[src/rtl/alu_pkg.sv]
// rtl/alu_pkg.sv - opcode bit indices, opcode width and FSM states for alu_pipe
package alu_pkg;

   localparam int OPC_W = 24;

   localparam int OP_ADD  = 0;
   localparam int OP_SUB  = 1;
   localparam int OP_SADR = 2;
   localparam int OP_LADR = 3;
   localparam int OP_SGE  = 5;
   localparam int OP_SLE  = 6;
   localparam int OP_SGT  = 7;
   localparam int OP_SLT  = 8;
   localparam int OP_SEQ  = 9;
   localparam int OP_SNE  = 10;
   localparam int OP_AND  = 11;
   localparam int OP_OR   = 12;
   localparam int OP_XOR  = 13;
   localparam int OP_NOT  = 14;
   localparam int OP_SLI  = 16;
   localparam int OP_SRI  = 17;
   localparam int OP_ADDI = 18;
   localparam int OP_SUBI = 19;
   localparam int OP_MUL  = 20;

   typedef enum logic {RUN, MUL} state_t;

   function automatic logic [OPC_W-1:0] onehot(input int idx);
      return OPC_W'(1) << idx;
   endfunction

endpackage

[src/rtl/alu_mul_iter.sv]
// rtl/alu_mul_iter.sv - iterative shift-add multiplier, low WIDTH bits of a*b
// The last partial product is added combinationally so WIDTH steps fit in WIDTH cycles.
module alu_mul_iter #(
   parameter int WIDTH = 32,
   localparam int CW = $clog2(WIDTH)
) (
   input  logic             clk,
   input  logic             rst,
   input  logic             start,
   input  logic             run,
   input  logic [WIDTH-1:0] a,
   input  logic [WIDTH-1:0] b,
   output logic [CW-1:0]    cnt,
   output logic             done,
   output logic [WIDTH-1:0] product
);

   logic [WIDTH-1:0] mcand;
   logic [WIDTH-1:0] mplier;
   logic [WIDTH-1:0] acc;

   always_ff @(posedge clk or posedge rst) begin
      if (rst) begin
         mcand  <= '0;
         mplier <= '0;
         acc    <= '0;
         cnt    <= '0;
      end else if (start) begin
         mcand  <= a;
         mplier <= b;
         acc    <= '0;
         cnt    <= '0;
      end else if (run && !done) begin
         acc    <= acc + (mplier[0] ? mcand : '0);
         mcand  <= mcand << 1;
         mplier <= mplier >> 1;
         cnt    <= cnt + CW'(1);
      end
   end

   assign done    = (cnt == CW'(WIDTH - 1));
   assign product = acc + (mplier[0] ? mcand : '0);

endmodule

[src/rtl/alu_pipe.sv]
// rtl/alu_pipe.sv - handshaked execute-stage ALU with registered result and flags
// Optional iterative multiplier on opcode bit 20 when ALU_MUL_EN is defined.
module alu_pipe #(
   parameter int WIDTH = 32,
   parameter int TAG_W = 5,
   parameter int OPC_W = alu_pkg::OPC_W
) (
   input  logic             clk,
   input  logic             rst,
   input  logic             in_valid,
   output logic             in_ready,
   input  logic [OPC_W-1:0] opc,
   input  logic [WIDTH-1:0] drs1,
   input  logic [WIDTH-1:0] drs2,
   input  logic [WIDTH-1:0] dimm,
   input  logic [TAG_W-1:0] tag_in,
   output logic             out_valid,
   input  logic             out_ready,
   output logic [WIDTH-1:0] dout,
   output logic [TAG_W-1:0] tag_out,
   output logic             flag_z,
   output logic             flag_c,
   output logic             flag_v,
   output logic             flag_err
);
   import alu_pkg::*;

   localparam int SH_W = $clog2(WIDTH);
   localparam int M    = WIDTH - 1;

   state_t           state, state_d;
   logic             load_ok, accept;
   logic             mul_start, mul_exit;
   logic [M:0]       mul_prod;
   logic [TAG_W-1:0] mul_tag;

   logic [M:0]       opa, opb, lres, res_d;
   logic [WIDTH:0]   ext;
   logic             sub, arith, err_d, is_mul, c_d, v_d;

   assign load_ok   = !out_valid || out_ready;
   assign in_ready  = (state == RUN) && load_ok;
   assign accept    = in_valid && in_ready;
   assign mul_start = accept && is_mul;

   always_comb begin
      opa    = drs1;
      opb    = drs2;
      sub    = 1'b0;
      arith  = 1'b0;
      lres   = '0;
      err_d  = 1'b0;
      is_mul = 1'b0;
      case (opc)
         onehot(OP_ADD):  arith = 1'b1;
         onehot(OP_SUB):  begin arith = 1'b1; sub = 1'b1; end
         onehot(OP_SADR): begin arith = 1'b1; opa = drs2; opb = dimm; end
         onehot(OP_LADR),
         onehot(OP_ADDI): begin arith = 1'b1; opb = dimm; end
         onehot(OP_SUBI): begin arith = 1'b1; sub = 1'b1; opb = dimm; end
         onehot(OP_SGE):  lres = WIDTH'(drs1 >= drs2);
         onehot(OP_SLE):  lres = WIDTH'(drs1 <= drs2);
         onehot(OP_SGT):  lres = WIDTH'(drs1 > drs2);
         onehot(OP_SLT):  lres = WIDTH'(drs1 < drs2);
         onehot(OP_SEQ):  lres = WIDTH'(drs1 == drs2);
         onehot(OP_SNE):  lres = WIDTH'(drs1 != drs2);
         onehot(OP_AND):  lres = drs1 & drs2;
         onehot(OP_OR):   lres = drs1 | drs2;
         onehot(OP_XOR):  lres = drs1 ^ drs2;
         onehot(OP_NOT):  lres = ~drs1;
         onehot(OP_SLI):  lres = drs1 << dimm[SH_W-1:0];
         onehot(OP_SRI):  lres = drs1 >> dimm[SH_W-1:0];
`ifdef ALU_MUL_EN
         onehot(OP_MUL):  is_mul = 1'b1;
`endif
         default:         err_d = 1'b1;
      endcase
   end

   // One shared WIDTH+1 adder; its top bit is carry for adds and borrow for subs.
   assign ext   = sub ? ({1'b0, opa} - {1'b0, opb}) : ({1'b0, opa} + {1'b0, opb});
   assign res_d = arith ? ext[M:0] : lres;
   assign c_d   = arith & ext[WIDTH];
   assign v_d   = arith & (sub ? (opa[M] ^ opb[M]) : ~(opa[M] ^ opb[M])) & (ext[M] ^ opa[M]);

`ifdef ALU_MUL_EN
   logic            mul_done;
   logic [SH_W-1:0] mul_cnt;
   logic            mul_cnt_unused;

   alu_mul_iter #(.WIDTH(WIDTH)) u_mul (
      .clk     (clk),
      .rst     (rst),
      .start   (mul_start),
      .run     (state == MUL),
      .a       (drs1),
      .b       (drs2),
      .cnt     (mul_cnt),
      .done    (mul_done),
      .product (mul_prod)
   );

   assign mul_cnt_unused = ^mul_cnt;
   assign mul_exit       = (state == MUL) && mul_done && load_ok;

   always_ff @(posedge clk or posedge rst) begin
      if (rst)            mul_tag <= '0;
      else if (mul_start) mul_tag <= tag_in;
   end
`else
   assign mul_exit = 1'b0;
   assign mul_prod = '0;
   assign mul_tag  = '0;
`endif

   always_ff @(posedge clk or posedge rst) begin
      if (rst) state <= RUN;
      else     state <= state_d;
   end

   always_comb begin
      state_d = state;
      case (state)
         RUN:     if (mul_start) state_d = MUL;
         MUL:     if (mul_exit)  state_d = RUN;
         default: state_d = RUN;
      endcase
   end

   // Illegal ops still produce a result, with every flag but err cleared.
   always_ff @(posedge clk or posedge rst) begin
      if (rst) begin
         out_valid <= 1'b0;
         dout      <= '0;
         tag_out   <= '0;
         flag_z    <= 1'b0;
         flag_c    <= 1'b0;
         flag_v    <= 1'b0;
         flag_err  <= 1'b0;
      end else if (accept && !is_mul) begin
         out_valid <= 1'b1;
         dout      <= res_d;
         tag_out   <= tag_in;
         flag_z    <= (res_d == '0) && !err_d;
         flag_c    <= c_d;
         flag_v    <= v_d;
         flag_err  <= err_d;
      end else if (mul_exit) begin
         out_valid <= 1'b1;
         dout      <= mul_prod;
         tag_out   <= mul_tag;
         flag_z    <= (mul_prod == '0);
         flag_c    <= 1'b0;
         flag_v    <= 1'b0;
         flag_err  <= 1'b0;
      end else if (out_ready) begin
         out_valid <= 1'b0;
      end
   end

endmodule

[config.mk]
export PLATFORM = asap7
export DESIGN_NAME = alu_pipe
export DESIGN_NICKNAME = d
export VERILOG_FILES = /design/src/rtl/alu_pkg.sv /design/src/rtl/alu_mul_iter.sv /design/src/rtl/alu_pipe.sv
export SDC_FILE = /design/constraint.sdc
export NUM_CORES = 1
export LEC_CHECK = 0
export ABC_AREA = 1
export BUFFER_PORTS_ARGS = -buffer_cell BUFx2_ASAP7_75t_R
export CAP_MARGIN = 0
export CELL_PAD_IN_SITES_DETAIL_PLACEMENT = 0
export CELL_PAD_IN_SITES_GLOBAL_PLACEMENT = 1
export CORE_MARGIN = 1.2
export CORE_UTILIZATION = 44
export CORNER = WC
export DETAILED_ROUTE_END_ITERATION = 6
export PLACE_DENSITY_LB_ADDON = 0.1
export SETUP_SLACK_MARGIN = 15.0
export SLEW_MARGIN = 20
export SYNTH_ARGS = -nofsm -noshare
export SYNTH_HDL_FRONTEND = slang
export SYNTH_SLANG_ARGS = --single-unit
[constraint.sdc]
# times in ps, capacitances in fF
create_clock -name clk -period 2090 [get_ports clk]
set_clock_uncertainty 15 [all_clocks]
set_input_delay 522.5 -clock clk [delete_from_list [all_inputs] [get_ports clk]]
set_output_delay 522.5 -clock clk [all_outputs]
set_load 2 [all_outputs]
[asap7_excerpts/config.mk]
# From asap7/config.mk (excerpt)
# A value set with ?= is a default, which the design's own settings replace.
export DONT_USE_CELLS          = *x1p*_ASAP7* *xp*_ASAP7*
export DONT_USE_CELLS          += SDF* ICG*
export PLACE_DENSITY ?= 0.60
export MIN_ROUTING_LAYER       ?= M2
export MIN_CLK_ROUTING_LAYER   ?= M4
export MAX_ROUTING_LAYER       ?= M7
[asap7_excerpts/tech.lef]
# From asap7/lef/asap7_tech_1x_201209.lef (excerpt)
LAYER M2
  TYPE ROUTING ;
  DIRECTION HORIZONTAL ;
  WIDTH 0.018 ;
  PITCH 0.045 0.036 ;
END M2
LAYER M3
  TYPE ROUTING ;
  DIRECTION VERTICAL ;
  PITCH 0.036 ;
  WIDTH 0.018 ;
END M3
LAYER M4
  TYPE ROUTING ;
  DIRECTION HORIZONTAL ;
  PITCH 0.048 ;
  WIDTH 0.024 ;
END M4
LAYER M5
  TYPE ROUTING ;
  DIRECTION VERTICAL ;
  PITCH 0.048 ;
  WIDTH 0.024 ;
END M5
LAYER M6
  TYPE ROUTING ;
  DIRECTION HORIZONTAL ;
  PITCH 0.064 ;
  WIDTH 0.032 ;
END M6
LAYER M7
  TYPE ROUTING ;
  DIRECTION VERTICAL ;
  PITCH 0.064 ;
  WIDTH 0.032 ;
  TYPE ROUTING ;
  DIRECTION VERTICAL ;
END M7
# From asap7/lef/asap7sc7p5t_28_R_1x_220121a.lef (excerpt)
SITE asap7sc7p5t
  CLASS CORE ;
  SIZE 0.054 BY 0.270 ;
END asap7sc7p5t
[asap7_excerpts/setRC.tcl]
# From asap7/setRC.tcl (excerpt)
# kohm/um and fF/um, for estimates until the routed wires are extracted.
set_layer_rc -layer M2 -resistance 4.62311E-02 -capacitance 1.84542E-01
set_layer_rc -layer M3 -resistance 3.63251E-02 -capacitance 1.53955E-01
set_layer_rc -layer M4 -resistance 2.03083E-02 -capacitance 1.89434E-01
set_layer_rc -layer M5 -resistance 1.93005E-02 -capacitance 1.71593E-01
set_layer_rc -layer M6 -resistance 1.18619E-02 -capacitance 1.76146E-01
set_layer_rc -layer M7 -resistance 1.25311E-02 -capacitance 1.47030E-01
set_wire_rc -signal -resistance 3.23151E-02 -capacitance 1.73323E-01
set_wire_rc -clock -resistance 5.13971E-02 -capacitance 1.44549E-01
[asap7_excerpts/cells.lib]
/* Excerpt of the cell library that the flow read, with its values unchanged. Cells: for some kinds
   of gate, the type with the most instances after synthesis of run 1. Some cells of the worst setup
   path after layout of run 1 are included. Some of that path's arcs have their delay table, with
   only the index points near the path's slews and loads. Where several tables fit an arc's edges,
   the slowest sets its delay; tables that set no delay on this path are left out. Further tables
   are examples, with their first few index points only. All files have the units and conditions of
   the first. Everything else is left out. */
/* asap7/lib/NLDM/asap7sc7p5t_AO_RVT_SS_nldm_211120.lib.gz */
library (asap7sc7p5t_AO_RVT_SS_nldm_211120) {
  delay_model : table_lookup;
  capacitive_load_unit (1,ff);
  leakage_power_unit : "1pW";
  time_unit : "1ps";
  voltage_unit : "1V";
  input_threshold_pct_fall : 50;
  input_threshold_pct_rise : 50;
  nom_temperature : 100;
  nom_voltage : 0.63;
  output_threshold_pct_fall : 50;
  output_threshold_pct_rise : 50;
  slew_lower_threshold_pct_fall : 10;
  slew_lower_threshold_pct_rise : 10;
  slew_upper_threshold_pct_fall : 90;
  slew_upper_threshold_pct_rise : 90;
  operating_conditions (PVT_0P63V_100C) {
    process : 1;
    temperature : 100;
    voltage : 0.63;
  }
  lu_table_template (delay_template_7x7_x1) {
    variable_1 : input_net_transition;
    variable_2 : total_output_net_capacitance;
  }
  cell (AO21x1_ASAP7_75t_R) {
    area : 0.08748;
    leakage_power () {
      value : 1595.57;
    }
    pin (Y) {
      direction : output;
      function : "(A1 * A2) + (B)";
      timing () {
        related_pin : "A1";
        timing_sense : positive_unate;
        timing_type : combinational;
        cell_fall (delay_template_7x7_x1) {
          index_1 ("20, 40");
          index_2 ("0.72, 1.44, 2.88");
          values ( \
            "33.9511, 38.566, 46.5066", \
            "39.9389, 44.5827, 52.5318" \
          );
        }
      }
    }
    pin (A1) {
      direction : input;
      capacitance : 0.514506;
    }
    pin (A2) {
      direction : input;
      capacitance : 0.528252;
    }
    pin (B) {
      direction : input;
      capacitance : 0.529141;
    }
  }
}
/* asap7/lib/NLDM/asap7sc7p5t_INVBUF_RVT_SS_nldm_220122.lib.gz */
library (asap7sc7p5t_INVBUF_RVT_SS_nldm_211120) {
  lu_table_template (delay_template_7x7_x1) {
    variable_1 : input_net_transition;
    variable_2 : total_output_net_capacitance;
  }
  cell (BUFx2_ASAP7_75t_R) {
    area : 0.0729;
    pin (Y) {
      direction : output;
      function : "A";
      timing () {
        related_pin : "A";
        timing_sense : positive_unate;
        timing_type : combinational;
        cell_fall (delay_template_7x7_x1) {
          index_1 ("5, 10, 20, 40");
          index_2 ("1.44, 2.88, 5.76, 11.52, 23.04, 46.08");
          values ( \
            "27.6902, 32.3373, 40.2369, 54.6986, 82.7959, 138.678", \
            "29.3422, 33.9744, 41.8852, 56.3616, 84.4575, 140.361", \
            "32.9584, 37.607, 45.5072, 60.0092, 88.1342, 144.035", \
            "39.9892, 44.6455, 52.5143, 66.8659, 94.9252, 150.788" \
          );
        }
      }
    }
    pin (A) {
      direction : input;
      capacitance : 0.5065;
    }
  }
  cell (INVx1_ASAP7_75t_R) {
    area : 0.04374;
    leakage_power () {
      value : 707.158;
    }
    pin (Y) {
      direction : output;
      function : "!A";
    }
    pin (A) {
      direction : input;
      capacitance : 0.578766;
    }
  }
  cell (INVx2_ASAP7_75t_R) {
    area : 0.05832;
    pin (Y) {
      direction : output;
      function : "!A";
      timing () {
        related_pin : "A";
        timing_sense : negative_unate;
        timing_type : combinational;
        cell_fall (delay_template_7x7_x1) {
          index_1 ("20, 40, 80");
          index_2 ("1.44, 2.88, 5.76");
          values ( \
            "12.669, 16.7959, 23.8112", \
            "17.0873, 22.8326, 31.5101", \
            "23.0666, 31.2309, 43.3065" \
          );
        }
      }
    }
    pin (A) {
      direction : input;
      capacitance : 1.10936;
    }
  }
}
/* asap7/lib/NLDM/asap7sc7p5t_OA_RVT_SS_nldm_211120.lib.gz */
library (asap7sc7p5t_OA_RVT_SS_nldm_211120) {
  lu_table_template (delay_template_7x7_x1) {
    variable_1 : input_net_transition;
    variable_2 : total_output_net_capacitance;
  }
  cell (OA21x2_ASAP7_75t_R) {
    area : 0.10206;
    pin (Y) {
      direction : output;
      function : "(A1 * B) + (A2 * B)";
      timing () {
        related_pin : "B";
        timing_sense : positive_unate;
        timing_type : combinational;
        when : "(A1 * !A2)";
        cell_rise (delay_template_7x7_x1) {
          index_1 ("20, 40, 80, 160");
          index_2 ("1.44, 2.88, 5.76");
          values ( \
            "35.238, 41.0318, 51.1656", \
            "40.1875, 45.9779, 56.11", \
            "48.4416, 54.4008, 64.7197", \
            "60.4605, 66.692, 77.1917" \
          );
        }
      }
    }
    pin (A1) {
      direction : input;
      capacitance : 0.513005;
    }
    pin (A2) {
      direction : input;
      capacitance : 0.542924;
    }
    pin (B) {
      direction : input;
      capacitance : 0.531608;
    }
  }
}
/* asap7/lib/NLDM/asap7sc7p5t_SIMPLE_RVT_SS_nldm_211120.lib.gz */
library (asap7sc7p5t_SIMPLE_RVT_SS_nldm_211120) {
  lu_table_template (delay_template_7x7_x1) {
    variable_1 : input_net_transition;
    variable_2 : total_output_net_capacitance;
  }
  power_lut_template (power_template_7x7_x1) {
    variable_1 : input_transition_time;
    variable_2 : total_output_net_capacitance;
  }
  cell (NAND2x1_ASAP7_75t_R) {
    area : 0.08748;
    leakage_power () {
      value : 1019.9;
    }
    pin (Y) {
      direction : output;
      function : "(!A) + (!B)";
      internal_power () {
        related_pin : "B";
        rise_power (power_template_7x7_x1) {
          index_1 ("5, 10, 20");
          index_2 ("0.72, 1.44, 2.88");
          values ( \
            "0.154834, 0.159677, 0.1632", \
            "0.148475, 0.154539, 0.158739", \
            "0.143537, 0.146808, 0.152931" \
          );
        }
      }
    }
    pin (A) {
      direction : input;
      capacitance : 0.924899;
    }
    pin (B) {
      direction : input;
      capacitance : 0.924444;
    }
  }
  cell (NAND3x1_ASAP7_75t_R) {
    area : 0.16038;
    pin (Y) {
      direction : output;
      function : "(!A) + (!B) + (!C)";
      timing () {
        related_pin : "C";
        timing_sense : negative_unate;
        timing_type : combinational;
        cell_rise (delay_template_7x7_x1) {
          index_1 ("160, 320");
          index_2 ("1.44, 2.88");
          values ( \
            "71.0444, 86.0838", \
            "99.1038, 119.175" \
          );
        }
      }
    }
    pin (A) {
      direction : input;
      capacitance : 1.2053;
    }
    pin (B) {
      direction : input;
      capacitance : 1.17111;
    }
    pin (C) {
      direction : input;
      capacitance : 1.11928;
    }
  }
  cell (NOR2x1_ASAP7_75t_R) {
    area : 0.08748;
    leakage_power () {
      value : 1352.53;
    }
    pin (Y) {
      direction : output;
      function : "(!A * !B)";
      timing () {
        related_pin : "A";
        timing_sense : negative_unate;
        timing_type : combinational;
        cell_fall (delay_template_7x7_x1) {
          index_1 ("40, 80, 160");
          index_2 ("1.44, 2.88, 5.76, 11.52, 23.04");
          values ( \
            "28.3449, 35.9602, 49.8647, 77.89, 133.478", \
            "38.8807, 49.1963, 65.5221, 93.3472, 148.663", \
            "54.0087, 68.5181, 90.6727, 124.382, 180.645" \
          );
        }
      }
    }
    pin (A) {
      direction : input;
      capacitance : 0.940205;
    }
    pin (B) {
      direction : input;
      capacitance : 0.955654;
    }
  }
}
Word level (Yosys, flattened, before mapping)
Index checks and enable logic that the tools add are counted. Widths: inputs -> output; s select.

Register bits: 43. Bits of input ports: 129. Output and inout bits: 43.

Add/sub/neg operators: 2. $lt $le $gt $ge: 4. Equal/unequal tests: 20. Shifts and indexed selects: 2. Multiplexer cells: 18. Bitwise operators: 11. Reductions and logical operators: 11.

Operators with widths (number): $pmux 32 s12 (1); $mux 32 (4); $add 32x32->33 (1); $mux 33 (1); $sub 32x32->33 (1); $and 32x32->32 (1); $eq 32x32->1 (1); $ge 32x32->1 (1); $gt 32x32->1 (1); $le 32x32->1 (1); $logic_not 32->1 (1); $lt 32x32->1 (1); $ne 32x32->1 (1); $not 32->32 (1); $or 32x32->32 (1); $shl 32x5->32 (1); $shr 32x5->32 (1); $xor 32x32->32 (1); $eq 24x1->1 const B (1); $eq 24x10->1 const B (1); $eq 24x11->1 const B (1); $eq 24x12->1 const B (1); $eq 24x13->1 const B (1); $eq 24x14->1 const B (1); 26 further kinds (41).

Logic depth before layout (Yosys ltp)
Gate-level depths: netlist of run 1.

Word-level depth: 9. Gate-level depth with buffers: 30.

Least setup slack after synthesis of run 1
OpenSTA, ideal clock, no wires.

Path type: input port to flip-flop. From: input opc[4]. To: register flag_z. Setup time: 36.5 ps. Arrival time: 1382.6 ps. Required time: 2038.5 ps. Setup slack: 656.0 ps. Stages on the path: 24. Path through: NOR2x1 NAND2x2 NOR2x2 NAND2x2 INVx4 NAND2x2 NAND3x1 NAND2x2 NAND2x2 NOR2x2 NAND2x2 OAI21x1 XOR2x1 XOR2x2 NOR2x1 AOI21x1 OAI21x1 AOI21x1 OAI21x1 AO21x1 OR2x2 AOI21x1 NAND3x1 OAI21x1.

Word-level cells in the longest chain between the ends: 9.

Ends and longest elaborated chain: from (decl) (RTL line alu_pipe.sv:12) `input logic [OPC_W-1:0] opc,`; $eq 24x20->1 (tied with other cells) (RTL line alu_pipe.sv:54) `case (opc)`; $reduce_or 4->1 (no source line); $mux 32 (RTL line alu_pipe.sv:54); $add 32x32->33 or $sub 32x32->33 (tied branches) (RTL line alu_pipe.sv:81) `assign ext = sub ? ({1'b0, opa} - {1'b0, opb}) : ({1'b0, opa} + {1'b0, opb});`; $mux 33 (RTL line alu_pipe.sv:81); $mux 32 (RTL line alu_pipe.sv:82) `assign res_d = arith ? ext[M:0] : lres;`; $logic_not 32->1 (RTL line alu_pipe.sv:144) `flag_z <= (res_d == '0) && !err_d;`; $logic_and 1x1->1 (*) (RTL line alu_pipe.sv:144); $mux 1 (*) (RTL line alu_pipe.sv:140) `end else if (accept && !is_mul) begin`; to (signal assigned) (RTL line alu_pipe.sv:144); to (signal assigned) (RTL line alu_pipe.sv:152) `flag_z <= (mul_prod == '0);`; to (decl) (RTL line alu_pipe.sv:21) `output logic flag_z,`.

Every way passes the cells marked *; elsewhere a longest branch is shown, timed or not. The select of a mux whose other input is x is not followed. A chain may end at the register's enable or synchronous reset.

Final worst setup path of run 1
From: input opc[4]. To: register dout[28].

Word-level cells in the longest chain between the ends: 7.

Ends and longest elaborated chain: $eq 24x20->1 (tied with other cells) (RTL line alu_pipe.sv:54); $reduce_or 4->1 (no source line); $mux 32 (RTL line alu_pipe.sv:54); $add 32x32->33 or $sub 32x32->33 (tied branches) (RTL line alu_pipe.sv:81); $mux 33 (RTL line alu_pipe.sv:81); $mux 32 (*) (RTL line alu_pipe.sv:82); $mux 32 (*) (RTL line alu_pipe.sv:140); to (signal assigned) (RTL line alu_pipe.sv:142) `dout <= res_d;`; to (signal assigned) (RTL line alu_pipe.sv:150) `dout <= mul_prod;`; to (decl) (RTL line alu_pipe.sv:19) `output logic [WIDTH-1:0] dout,`.

Marked as above.

Cells and area after synthesis of run 1, for the excerpt's cell types
Instances and area: INVx1 (number 387, area of all instances 16.927 um2); NAND2x1 (number 313, area of all instances 27.381 um2); NOR2x1 (number 289, area of all instances 25.282 um2); AO21x1 (number 238, area of all instances 20.820 um2); BUFx2 (number 93, area of all instances 6.780 um2); OA21x2 (number 76, area of all instances 7.757 um2); NAND3x1 (number 56, area of all instances 8.981 um2); INVx2 (number 13, area of all instances 0.758 um2); types not in the excerpt (41) (number 923, area of all instances 117.515 um2); all cells (number 2388, area of all instances 232.201 um2).

Cell delays on the worst setup path of the routed design of run 1
Loads are pin plus wire capacitance. Wire resistance can move a delay away from a plain table lookup.

Path type: input port to flip-flop. Arrival at the input port: 522.5 ps.

Arc by arc: BUFx2 (arc A to Y, transitions fall to fall, input wire delay 0.0 ps, input slew 0.1 ps, fanout 2, load capacitance 1.66 fF, cell delay 26.7 ps); NOR2x1 (arc A to Y, transitions fall to rise, input wire delay 0.1 ps, input slew 16.0 ps, fanout 3, load capacitance 3.21 fF, cell delay 33.3 ps); NAND2x2 (arc B to Y, transitions rise to fall, input wire delay 0.2 ps, input slew 53.3 ps, fanout 3, load capacitance 4.35 fF, cell delay 29.6 ps); NOR2x2 (arc A to Y, transitions fall to rise, input wire delay 0.2 ps, input slew 35.3 ps, fanout 6, load capacitance 5.79 fF, cell delay 35.3 ps); NAND2x2 (arc B to Y, transitions rise to fall, input wire delay 2.1 ps, input slew 52.3 ps, fanout 3, load capacitance 5.01 fF, cell delay 31.3 ps); INVx4 (arc A to Y, transitions fall to rise, input wire delay 0.3 ps, input slew 38.7 ps, fanout 6, load capacitance 5.71 fF, cell delay 25.3 ps); NAND2x2 (arc B to Y, transitions rise to fall, input wire delay 0.4 ps, input slew 30.3 ps, fanout 3, load capacitance 2.78 fF, cell delay 19.9 ps); BUFx2 (arc A to Y, transitions fall to fall, input wire delay 0.1 ps, input slew 22.2 ps, fanout 26, load capacitance 29.88 fF, cell delay 96.5 ps); NAND3x1 (arc C to Y, transitions fall to rise, input wire delay 8.2 ps, input slew 175.1 ps, fanout 1, load capacitance 1.96 fF, cell delay 79.2 ps); NAND2x2 (arc B to Y, transitions rise to fall, input wire delay 0.1 ps, input slew 82.6 ps, fanout 6, load capacitance 6.80 fF, cell delay 43.6 ps); NAND2x1 (arc A to Y, transitions fall to rise, input wire delay 0.5 ps, input slew 53.6 ps, fanout 4, load capacitance 3.80 fF, cell delay 52.8 ps); NOR2x1 (arc B to Y, transitions rise to fall, input wire delay 0.2 ps, input slew 70.5 ps, fanout 2, load capacitance 4.21 fF, cell delay 50.7 ps); [... 5 more ...]; NOR2x1 (arc A to Y, transitions rise to fall, input wire delay 0.7 ps, input slew 57.6 ps, fanout 4, load capacitance 6.06 fF, cell delay 57.9 ps); NAND2x2 (arc B to Y, transitions fall to rise, input wire delay 0.5 ps, input slew 75.7 ps, fanout 3, load capacitance 3.16 fF, cell delay 39.6 ps); INVx2 (arc A to Y, transitions rise to fall, input wire delay 0.2 ps, input slew 45.1 ps, fanout 1, load capacitance 0.99 fF, cell delay 16.0 ps); NAND2x1 (arc B to Y, transitions fall to rise, input wire delay 0.0 ps, input slew 15.6 ps, fanout 2, load capacitance 2.15 fF, cell delay 25.4 ps); NOR2x1 (arc A to Y, transitions rise to fall, input wire delay 0.1 ps, input slew 46.3 ps, fanout 2, load capacitance 2.10 fF, cell delay 33.6 ps); INVx1 (arc A to Y, transitions fall to rise, input wire delay 0.1 ps, input slew 35.2 ps, fanout 1, load capacitance 1.20 fF, cell delay 23.1 ps); OAI21x1 (arc A1 to Y, transitions rise to fall, input wire delay 0.2 ps, input slew 27.2 ps, fanout 2, load capacitance 2.18 fF, cell delay 22.7 ps); AO21x1 (arc A1 to Y, transitions fall to fall, input wire delay 0.4 ps, input slew 37.1 ps, fanout 2, load capacitance 1.49 fF, cell delay 43.9 ps); AOI21x1 (arc A2 to Y, transitions fall to rise, input wire delay 0.1 ps, input slew 23.0 ps, fanout 1, load capacitance 1.15 fF, cell delay 22.2 ps); AOI21x1 (arc A1 to Y, transitions rise to fall, input wire delay 0.1 ps, input slew 49.8 ps, fanout 2, load capacitance 2.96 fF, cell delay 35.4 ps); NAND2x1 (arc B to Y, transitions fall to rise, input wire delay 0.7 ps, input slew 42.5 ps, fanout 1, load capacitance 0.58 fF, cell delay 22.4 ps); OA21x2 (arc B to Y, transitions rise to rise, input wire delay 0.0 ps, input slew 40.9 ps, fanout 1, load capacitance 0.59 fF, cell delay 37.0 ps).

Arrival time: 1638.9 ps. Required time: 2114.3 ps. Setup slack: 475.4 ps.

==> results of run 1 <==
worst max-delay path by stage:
stage | startpoint | endpoint | slack [ps] | cells after the start
global route | opc[4] | flag_z | 430 | 29
finish | opc[4] | dout[28] | 475 | 29
floorplan | opc[4] | flag_z | 656 | 24
detailed placement | opc[4] | flag_z | 403 | 29
CTS | opc[4] | flag_z | 479 | 29
global placement | opc[4] | flag_z | 421 | 29
routing by layer:
layer  up-vias  global-route usage  share of wire
M2       11411               0.292           0.38
M1        8053                   -              -
M5           0              0.0257          0.031
M6           0                   0              0
M4         153              0.0148          0.072
M7           -                   0              0
M3        1046               0.278           0.51
layout by cell type, fill, tap and decap left out, drive strengths merged, types with 12 or more instances in the layout:
cell type  instances
INV              404
NAND2            346
NOR2             313
AO21             238
BUF              199
AND2             177
OAI21            176
AOI21            157
OA21              76
NAND3             60
AO32              52
AND3              50
DFFASRHQN         42
TIEHI             42
OR3               30
NOR3              24
XOR2              22
AND4              15
MAJ               14
OR2               12
flip-flops by register name, indices dropped and copies added, names as in the netlist:
register,cells
flag_err,1
tag_out,5
flag_z,1
dout,32
out_valid,1
flag_c,1
flag_v,1
cell type report:
type / count / share of cell area
inverters: 402 / 0.0730
flip-flops and latches: 42 / 0.0646
repair buffers: 193 / 0.0587
clock inverters: 2 / 0.000591
well taps: 168 / 0.0199
multi-input cells: 1840 / 0.772
tie cells: 42 / 0.00745
clock buffers: 6 / 0.00426
power groups by stage:
stage	registers, mW	clock network [mW]	logic [mW]
final	0.0175	0.0141	0.0820
after global placement	0.0177	0	0.0814
after floorplan	0.0177	0	0.0664
after CTS	0.0175	0.0143	0.0820
after detailed placement	0.0178	0	0.0819
after global routing	0.0175	0.0148	0.0860
logic make-up (layout without fill, tap and decap cells):
kind of cell,Yosys count,after routing,synth area share
and+or+nand+nor,1043,1043,0.439
buffers and inverters,505,603,0.112
xor gates and xnor gates,31,31,0.0217
AOI/OAI and AO/OA,752,752,0.350
other,1,42,0.000188
DFF,42,42,0.0686
adders and majority gates,14,14,0.00791
metrics by stage:
stage | instance area, µm² | util | setup WS [ps] | instances
floorplan | 234 | - | 656 | 2429
detailed placement | 245 | 0.472 | 403 | 2685
global route | 247 | 0.475 | 430 | 2695
CTS | 246 | 0.474 | 479 | 2693
global placement | 245 | 0.472 | 421 | 2685
finish | 247 | 0.475 | 475 | 2695
==> metrics.md, run 1 <==
| Metric | Value |
|---|---|
| Outcome | complete, no violations |
| R2r worst-path depth | 18 |
| RSZ-0062 raised after global routing | false |
| Crit Path Class | input pin to flip-flop |
| Crit path buf inv count | 5 |
| Final RePlAce weighted congestion | 0.641 |
| Total grt overflow | 0 |
| Post CTS Setup Buffer Count | 0 |
| Die span in y | 25.4 µm |
| Initial core utilization | 0.447 |
| Post-synthesis sequential area ratio | 0.0686 |
| CTS Buf Count | 5 |
| F_max | 619 MHz |
| Lkg Pwr | 2630 nW |
| Reg-to-reg critical path startpoint | out_valid |
| GRT Overall Usage | 0.127 |
| CTS hold repair buffers | 0 |
| Fin crit period | 1615 ps |
| Peak supply drop | 0.000210 V |
| Final Power | 0.113 mW |
| Multi-input logic area | 190 µm² |
| CP endpoint kind | flip-flop |
| Die Span X | 25.4 µm |
| M3 Wirelength | 3.58 mm |
| Detailed-route via count | 20663 |
| Comb pwr share | 0.722 |
| Worst EP required | 2114 ps |
| First-pass GRT wire length | 10.3 mm |
| Antenna cells | 0 |
| CP top delay family | simple AND/OR/NAND/NOR gates |
| CTS tree | built |
| Slowest stage delay, CP | 97 ps |
| Reg-to-reg endpoint | flag_z |
| Leading area contributor after synthesis | NAND2x1 |
| Worst-margin pin slew | 250 ps |
| Total negative setup slack | 0 ps |
| Share of layout cells above drive strength 1 | 0.241 |
| WL M4 | 500 µm |
| Cell Int Power | 0.0557 mW |
| Yosys warns | 1 |
| Hold Path Sink | flag_err |
| Core Box Area | 519 µm² |
| Crit-path slowest cell | BUFx2 |
| IO Port Bufs | 171 |
| Sink Count | 42 |
| Top FF cell, synth | DFFASRHQNx1 |
| Number of gates resized after CTS | 0 |
| Crit share post-route | 0.773 |
| Synth Instances | 2388 |
| Max_slew headroom | 0.219 |
| Row cnt | 84 |
| Syn Area/Cell | 0.0972 µm² |
| Most frequent cells after synthesis | INVx1 (387), NAND2x1 (313), NOR2x1 (289) |
| I/O pin count | 172 |
| Register area | 15.9 µm² |
| Flop and latch count out of synthesis | 42 |
| CP Max Fanout | 26 |
| Setup-failing EPs final | 0 |
| Fillers | 3147 |
| Full die area | 644 µm² |
| Hold Crit Depth | 1 |
| Largest net degree at the start of global routing | 52 |
| Iter 0 DRT Violations | 309 |
| Vias in the first global route | 18433 |
| Switching pwr | 0.0552 mW |
| Sequential Power Share | 0.154 |
| Drt drc | 0 |
| P per Cell Area | 460 nW/µm² |
| Most common cell in the netlist | INVx1 |
| Synth cell types | 49 |
| Hpwl dp | 6.18 mm |
| Final Hold Viols | 0 |
| HP Class | flip-flop to flip-flop |
| M2 WL | 2.68 mm |
| Via density | 7.67 |
| Clk pwr share | 0.124 |
| Yosys top cell area share | 0.118 |
| H-tree depth | 2 |
| Most used cell, CP | NAND2x2 |
| Top post-synthesis cells by area | NAND2x1 (12%), NOR2x1 (11%), AO21x1 (9.0%) |
| Worst EP arrival | 1639 ps |
| R2R Setup Slk | 1402 ps |
| Post-DRT Antenna Nets | 0 |
| Fin nets | 2655 |
| Startpoint Class | input pin |
| Slew Limit Fails | 0 |
| Cell Area, Synth | 232 µm² |
| Clk Latency, worst-skew pair | 67 ps |
| Clk buf depth | 2 |
| Hold_ws | 71.1 ps |
| Layout overhead on the synthesized area | 6.20% |
| Max-cap violation count | 0 |
| Routed wire length | 6.99 mm |
| First-pass DRT Iterations | 4 |
| Switching Share | 0.486 |
| CTS root buf | BUFx8 |
| DR WL/cell | 2.59 µm |
| Clock slew at reported path FFs | 25 ps |
| Hold Startpoint | flag_err |
| Ys async rst share | 1.00 |
No activity file was read; power rests on OpenSTA's default activity.
==> run 2: changes to the inputs <==
- ABC_AREA: 1 -> 0
- clock period: 2090 -> 1675 ps (I/O delays scaled with it)
==> run 2 against run 1 <==
Area after synthesis fell by 15%. Final cell count is 21% lower. Die area shrank 14%. Utilization up 0.24 points. Sequential power grew 39%. Count of clock-buffer cells in the layout is the same. Combinational power increased by 26%. Setup slack lost 350 ps. Power grew 23%. Critical path depth is 9 lower. Synthesized cell count fell by 22%.
==> metrics.md, run 2 <==
| Metric | Value |
|---|---|
| CTS hold repair buffers | 0 (unchanged) |
| Final Hold Viols | 0 (unchanged) |
| Flop and latch count out of synthesis | 42 (unchanged) |
| Iter 0 DRT Violations | 615 (+99%) |
| Top layer in use | M7 |
| Yosys warns | 1 (unchanged) |
| Most common cell in the netlist | AO21x1 |
| Row cnt | 77 (-8.3%) |
| Layout overhead on the synthesized area | 6.41% |
| CP endpoint kind | flip-flop |
| RSZ-0062 raised after global routing | false |
| IO Port Bufs | 171 (unchanged) |
| Crit-path cells | BUFx2 > OR4x1 > OR4x1 > OA33x2 > OR3x1 > AOI21x1 > BUFx2 > AO31x2 > OR3x1 > AND4x1 > AND4x1 > AND4x1 > AND2x2 > AOI221x1 > OA21x2 > XNOR2x2 > OA211x2 > AND5x1 > AND5x1 > AO22x2 |
| Leading area contributor after synthesis | AO21x1 |
| Commonest non-fill, non-tap cell in the layout | AO21x1 |
| Biggest regs | dout: 32 flops, tag_out: 5 flops |
| Worst EP arrival | 1590 ps (-49 ps) |
| CP Max Fanout | 17 (-35%) |
| Hpwl dp | 5.30 mm (-14%) |
| Full die area | 553 µm² (-14%) |
| Largest net degree at the start of global routing | 77 (+48%) |
| I/O pin count | 172 (unchanged) |
| Slew Limit Fails | 0 (unchanged) |
| Core Box Area | 438 µm² (-16%) |
| Setup-failing EPs final | 0 (unchanged) |
| Clk buf depth | 2 (unchanged) |
| CTS Buf Count | 5 (unchanged) |
| Final RePlAce weighted congestion | 0.616 (-3.9%) |
| GRT Overall Usage | 0.132 (+0.00460) |
| Die span in y | 23.5 µm (-7.3%) |
| Post-DRT Antenna Nets | 0 (unchanged) |
| Hold_ws | 69.6 ps (-1.46 ps) |
| Total grt overflow | 0 (unchanged) |
| Sink Count | 42 (unchanged) |
| CTS root buf | BUFx4 |
| P per Cell Area | 669 nW/µm² (+45%) |
| Clk Latency, worst-skew pair | 82 ps (+14 ps) |
| CTS tree | built |
| M3 Wirelength | 2.99 mm (-16%) |
| M2 WL | 2.59 mm (-3.6%) |
| Peak supply drop | 0.000446 V (+110%) |
| Drt drc | 0 (unchanged) |
| Flip-flop count of the largest register after layout | 32 (unchanged) |
| Fillers | 2547 (-19%) |
| Detailed-route via count | 18725 (-9.4%) |
| Synth Instances | 1856 (-22%) |
| Number of gates resized after CTS | 0 (unchanged) |
| Fin crit period | 1549 ps |
| Top FF cell, synth | DFFASRHQNx1 |
| Most used cell, CP | AND4x1 |
| Fin nets | 2105 (-21%) |
| Via density | 8.79 (+15%) |
| Worst EP required | 1716 ps (-398 ps) |
| Post CTS Setup Buffer Count | 0 (unchanged) |
| Clock slew at reported path FFs | 33 ps (+9 ps) |
| Total negative setup slack | 0 ps (unchanged) |
| First-pass DRT Iterations | 4 (unchanged) |
| Synth cell types | 46 (-6.1%) |
| Top post-synthesis cells by area | AO21x1 (13%), DFFASRHQNx1 (8.1%), AND2x2 (6.5%) |
| F_max | 646 MHz |
| Syn Area/Cell | 0.106 µm² (+8.8%) |
| First-pass GRT wire length | 9.31 mm (-9.4%) |
| Routed wire length | 6.45 mm (-7.7%) |
| Yosys top cell area share | 0.128 (+0.00992) |
| Startpoint Class | input pin |
| Max_slew headroom | 0.272 (+0.0531) |
| DR WL/cell | 3.03 µm (+17%) |
| Cell Area, Synth | 196 µm² (-15%) |
| Share of layout cells above drive strength 1 | 0.434 (+0.193) |
| Most frequent cells after synthesis | AO21x1 (287), INVx1 (161), AND2x2 (145) |
| Die Span X | 23.5 µm (-7.3%) |
| HP Class | flip-flop to flip-flop |
| Max-cap violation count | 0 (unchanged) |
| H-tree depth | 2 (unchanged) |
| Crit-path slowest cell | OA33x2 |
| Most frequent cells in the layout | AO21x1 (287), BUFx2 (204), INVx1 (157) |
| Worst-margin pin slew | 233 ps (-17.0 ps) |
| Lkg Pwr | 2200 nW (-17%) |
| Outcome | complete, no violations |
| Vias in the first global route | 15893 (-14%) |
| Post-synthesis sequential area ratio | 0.0811 (+0.0125) |
| Most flop-heavy register | dout |
| Antenna cells | 0 (unchanged) |
| Slowest stage delay, CP | 112 ps (+15 ps) |
| Crit Path Class | input pin to flip-flop |
| WL M4 | 713 µm (+43%) |
| Crit share post-route | 0.925 |
| Ys async rst share | 1.00 (unchanged) |
| Initial core utilization | 0.449 (+0.00139) |
## run 2: changes by cell type after synthesis, moves of 49 or more
cell	delta
INVx1	-226
NOR2x1	-195
NAND2x1	-184
OAI21x1	-162
AOI21x1	-108
OA211x2	+88
XNOR2x2	+73
OR3x1	+53
AO21x1	+49
NAND3x1	-49
## run 2: worst max-delay path: cells and delay by family
kind                      cells  cell delay [ps]
and+or+nand+nor              10              632
AOI/OAI and AO/OA             7              389
buffers and inverters         2               92
xor gates and xnor gates      1               51
## run 2: routing by layer
layer  GRT usage  vias up
M1             -     6913
M2         0.323    10327
M3         0.260     1353
M4        0.0360      122
M5        0.0200        6
M6             0        4
M7       0.00120        -
## run 2: stage by stage
stage	std cells	setup WS, ps	area [µm²]	total power [mW]	utilization
2_1_floorplan	1897	164	198	0.107	-
3_5_place_dp	2123	42.1	208	0.127	0.476
3_3_place_gp	2123	47.5	208	0.126	0.476
4_1_cts	2131	138	209	0.139	0.477
6_report	2131	126	209	0.140	0.477
5_1_grt	2131	96.8	209	0.145	0.477
## run 2: path summary, 6_finish.rpt
path | start | endpoint | slack, ps | depth (start not counted)
max in group asynchronous | rst | out_valid | 1154 | 3
max reg2reg | out_valid | flag_z | 914 | 10
min reg2reg | dout[5] | dout[5] | 70 | 1
max | opc[13] | flag_z | 126 | 20
min in group asynchronous | rst | dout[11] | 335 | 2
min | dout[5] | dout[5] | 70 | 1
## run 2: logic make-up after synthesis
| kind of cell | share of synthesized area |
|---|---|
| buffers and inverters | 0.0920 |
| other | 0.000223 |
| and+or+nand+nor | 0.308 |
| xor gates and xnor gates | 0.0950 |
| DFF | 0.0811 |
| adders and majority gates | 0.0254 |
| AOI/OAI and AO/OA | 0.398 |
## run 2: final cells by class
cell class / instances / area (µm²) / share of cell area
inverter: 161 / 7.10 / 0.0340
clock inverter: 2 / 0.160 / 0.000767
timing repair buffer: 219 / 16.5 / 0.0790
tie: 42 / 1.84 / 0.00879
multi-input combinational: 1505 / 162 / 0.777
sequential: 42 / 15.9 / 0.0762
clock buffer: 6 / 0.583 / 0.00279
tap: 154 / 4.49 / 0.0215
## run 2: report_power, final
group / leakage (nW) / switching, mW / internal (mW) / total (mW)
Sequential: 103 / 0.00104 / 0.0231 / 0.0243
Combinational: 2080 / 0.0513 / 0.0496 / 0.103
Clock: 11.7 / 0.00739 / 0.00511 / 0.0125
==> run 3: changes to the inputs <==
- clock period: 1675 -> 1610 ps (I/O delays scaled with it)
==> run 3 against run 2 <==
Cell area up 0.78%. Worst hold slack got worse by 0.45 ps. Register-to-register slack lost 7 ps. Sequential share of layout area shrank 0.059 points. Final cell count up 0.70%. Sequential power grew 4%. Critical path type unchanged. Critical endpoint unchanged. Highest routed layer is now M5.
==> metrics.md, run 3 (same netlist as run 2, synthesis figures left out) <==
| Metric | Value |
|---|---|
| H-tree depth | 2 (unchanged) |
| Crit Path Class | input pin to flip-flop |
| M3 Wirelength | 2.96 mm (-1.1%) |
| Final Hold Viols | 0 (unchanged) |
| Most flop-heavy register | dout |
| Commonest non-fill, non-tap cell in the layout | AO21x1 |
| HP Class | flip-flop to flip-flop |
| Clock slew at reported path FFs | 38 ps (+5 ps) |
| Iter 0 DRT Violations | 553 (-10%) |
| CTS hold repair buffers | 0 (unchanged) |
| Drt drc | 0 (unchanged) |
| Slew Limit Fails | 0 (unchanged) |
| Antenna cells | 0 (unchanged) |
| Hold Path Sink | flag_v |
| Max_slew headroom | 0.268 (-0.00425) |
| Number of gates resized after CTS | 0 (unchanged) |
| Share of layout cells above drive strength 1 | 0.439 (+0.00426) |
| IO Port Bufs | 171 (unchanged) |
| Peak supply drop | 0.000610 V (+37%) |
| Reg-to-reg critical path startpoint | out_valid |
| R2r worst-path depth | 10 (unchanged) |
| First-pass DRT Iterations | 5 (+1) |
| WL M4 | 692 µm (-2.9%) |
| Sink Count | 42 (unchanged) |
| Reg-to-reg endpoint | flag_z |
| Via density | 8.72 (-0.81%) |
| Clk pwr share | 0.101 (+0.011) |
| Routed wire length | 6.41 mm (-0.57%) |
| Max-cap violation count | 0 (unchanged) |
| Hold Crit Depth | 1 (unchanged) |
| First-pass GRT wire length | 9.27 mm (-0.44%) |
| Hold Startpoint | flag_v |
| Biggest regs | dout: 32 flops, tag_out: 5 flops |
| Crit path launch | opc[13] |
| Core Box Area | 438 µm² (unchanged) |
| M2 WL | 2.58 mm (-0.39%) |
| Outcome | complete, no violations |
| Final Power | 0.148 mW (+5.8%) |
| Die span in y | 23.5 µm (unchanged) |
| CTS tree | built |
| Fin nets | 2120 (+0.71%) |
| Layout overhead on the synthesized area | 7.24% |
| Post CTS Setup Buffer Count | 0 (unchanged) |
| Comb pwr share | 0.729 (-0.008) |
| CP Max Fanout | 30 (+13) |
| RSZ-0062 raised after global routing | false |
| CP endpoint kind | flip-flop |
| Fillers | 2620 (+2.9%) |
| Lkg Pwr | 2230 nW (+1.6%) |
| Final RePlAce weighted congestion | 0.605 (-1.7%) |
| Setup-failing EPs final | 0 (unchanged) |
| CTS Buf Count | 5 (unchanged) |
| Total grt overflow | 0 (unchanged) |
| R2R Setup Slk | 907 ps (-7 ps) |
| Flip-flop count of the largest register after layout | 32 (unchanged) |
| Vias in the first global route | 15781 (-0.70%) |
| Worst EP required | 1650 ps (-66 ps) |
| Largest net degree at the start of global routing | 88 (+14%) |
| Hpwl dp | 5.30 mm (about the same) |
| Switching Share | 0.420 (-0.00710) |
| Post-DP Area | 210 µm² (+0.71%) |
| Final instance area | 211 µm² (+0.78%) |
| P per Cell Area | 702 nW/µm² (+4.9%) |
| Die Span X | 23.5 µm (unchanged) |
| Worst EP arrival | 1575 ps (-16 ps) |
| Startpoint Class | input pin |
| F_max | 652 MHz |
| Initial core utilization | 0.449 (unchanged) |
| Clk Latency, worst-skew pair | 82 ps (about the same) |
| Clk buf depth | 2 (unchanged) |
| Fin crit period | 1534 ps |
| Switching pwr | 0.0621 mW (+4.0%) |
| DR WL/cell | 2.99 µm (-1.3%) |
| Most frequent cells in the layout | AO21x1 (287), BUFx2 (210), INVx1 (157) |
| Row cnt | 77 (unchanged) |
| Sequential Power Share | 0.171 (-0.003) |
| Cell Int Power | 0.0834 mW (+7.2%) |
| GRT Overall Usage | 0.132 (-0.000484) |
| I/O pin count | 172 (unchanged) |
| Crit share post-route | 0.953 |
| Worst-margin pin slew | 234 ps (+1.36 ps) |
| Detailed-route via count | 18704 (-0.11%) |
| Post-DRT Antenna Nets | 0 (unchanged) |
| Full die area | 553 µm² (unchanged) |
| CTS root buf | BUFx4 |
run 3: cell type report:
type	instances	area (µm²)	area share
multi-input cells	1505	162	0.771
repair buffers	234	18.0	0.0855
flip-flops and latches	42	15.9	0.0756
inverters	161	7.10	0.0337
well taps	154	4.49	0.0213
tie cells	42	1.84	0.00872
clock buffers	7	0.787	0.00374
clock inverters	1	0.102	0.000485
run 3: how the worst max path moves through the flow:
stage | slack [ps] | endpoint
after floorplan | 115 | flag_z
after global placement | 4 | flag_z
after detailed placement | -6 | flag_z
after CTS | 90 | flag_z
after global routing | 55 | flag_z
final | 76 | flag_z
run 3: metrics by stage:
| step | cells | hold WS (ps) | util | TNS [ps] | setup WS, ps |
|---|---|---|---|---|---|
| 6_report | 2146 | 69.1 | 0.481 | 0 | 75.5 |
| 4_1_cts | 2146 | 69.6 | 0.481 | 0 | 89.6 |
| 3_3_place_gp | 2138 | 68.3 | 0.479 | 0 | 4.44 |
| 5_1_grt | 2146 | 72.5 | 0.481 | 0 | 55.3 |
| 3_5_place_dp | 2138 | 70.2 | 0.479 | -5.74 | -5.74 |
| 2_1_floorplan | 1897 | 64.0 | - | 0 | 115 |
run 3: metal layers:
metal,global-route usage,part of all wire
M7,0,0
M6,0,0
M5,0.0237,0.028
M4,0.0273,0.11
M3,0.257,0.46
M2,0.331,0.40
run 3: worst max-delay path, stage by stage:
cell and delay, ps:
BUFx2 32, OR4x1 86, OR4x1 84, BUFx6f 54
OAI22x1 67, BUFx6f 52, AO21x1 72, XNOR2x2 75
XNOR2x2 53, AND2x2 36, AND3x1 45, AOI211x1 42
BUFx2 49, OAI21x1 34, XNOR2x2 46, OA211x2 40
AND5x1 65, AND5x1 69, AND5x1 63, AND5x1 62
AO22x2 34
run 3: power by group through the flow:
stage               clock network (mW)  registers [mW]  logic [mW]
finish                          0.0149          0.0252       0.108
global route                    0.0160          0.0254       0.112
CTS                             0.0153          0.0253       0.107
detailed placement                   0          0.0258       0.107
global placement                     0          0.0258       0.107
floorplan                            0          0.0257      0.0853
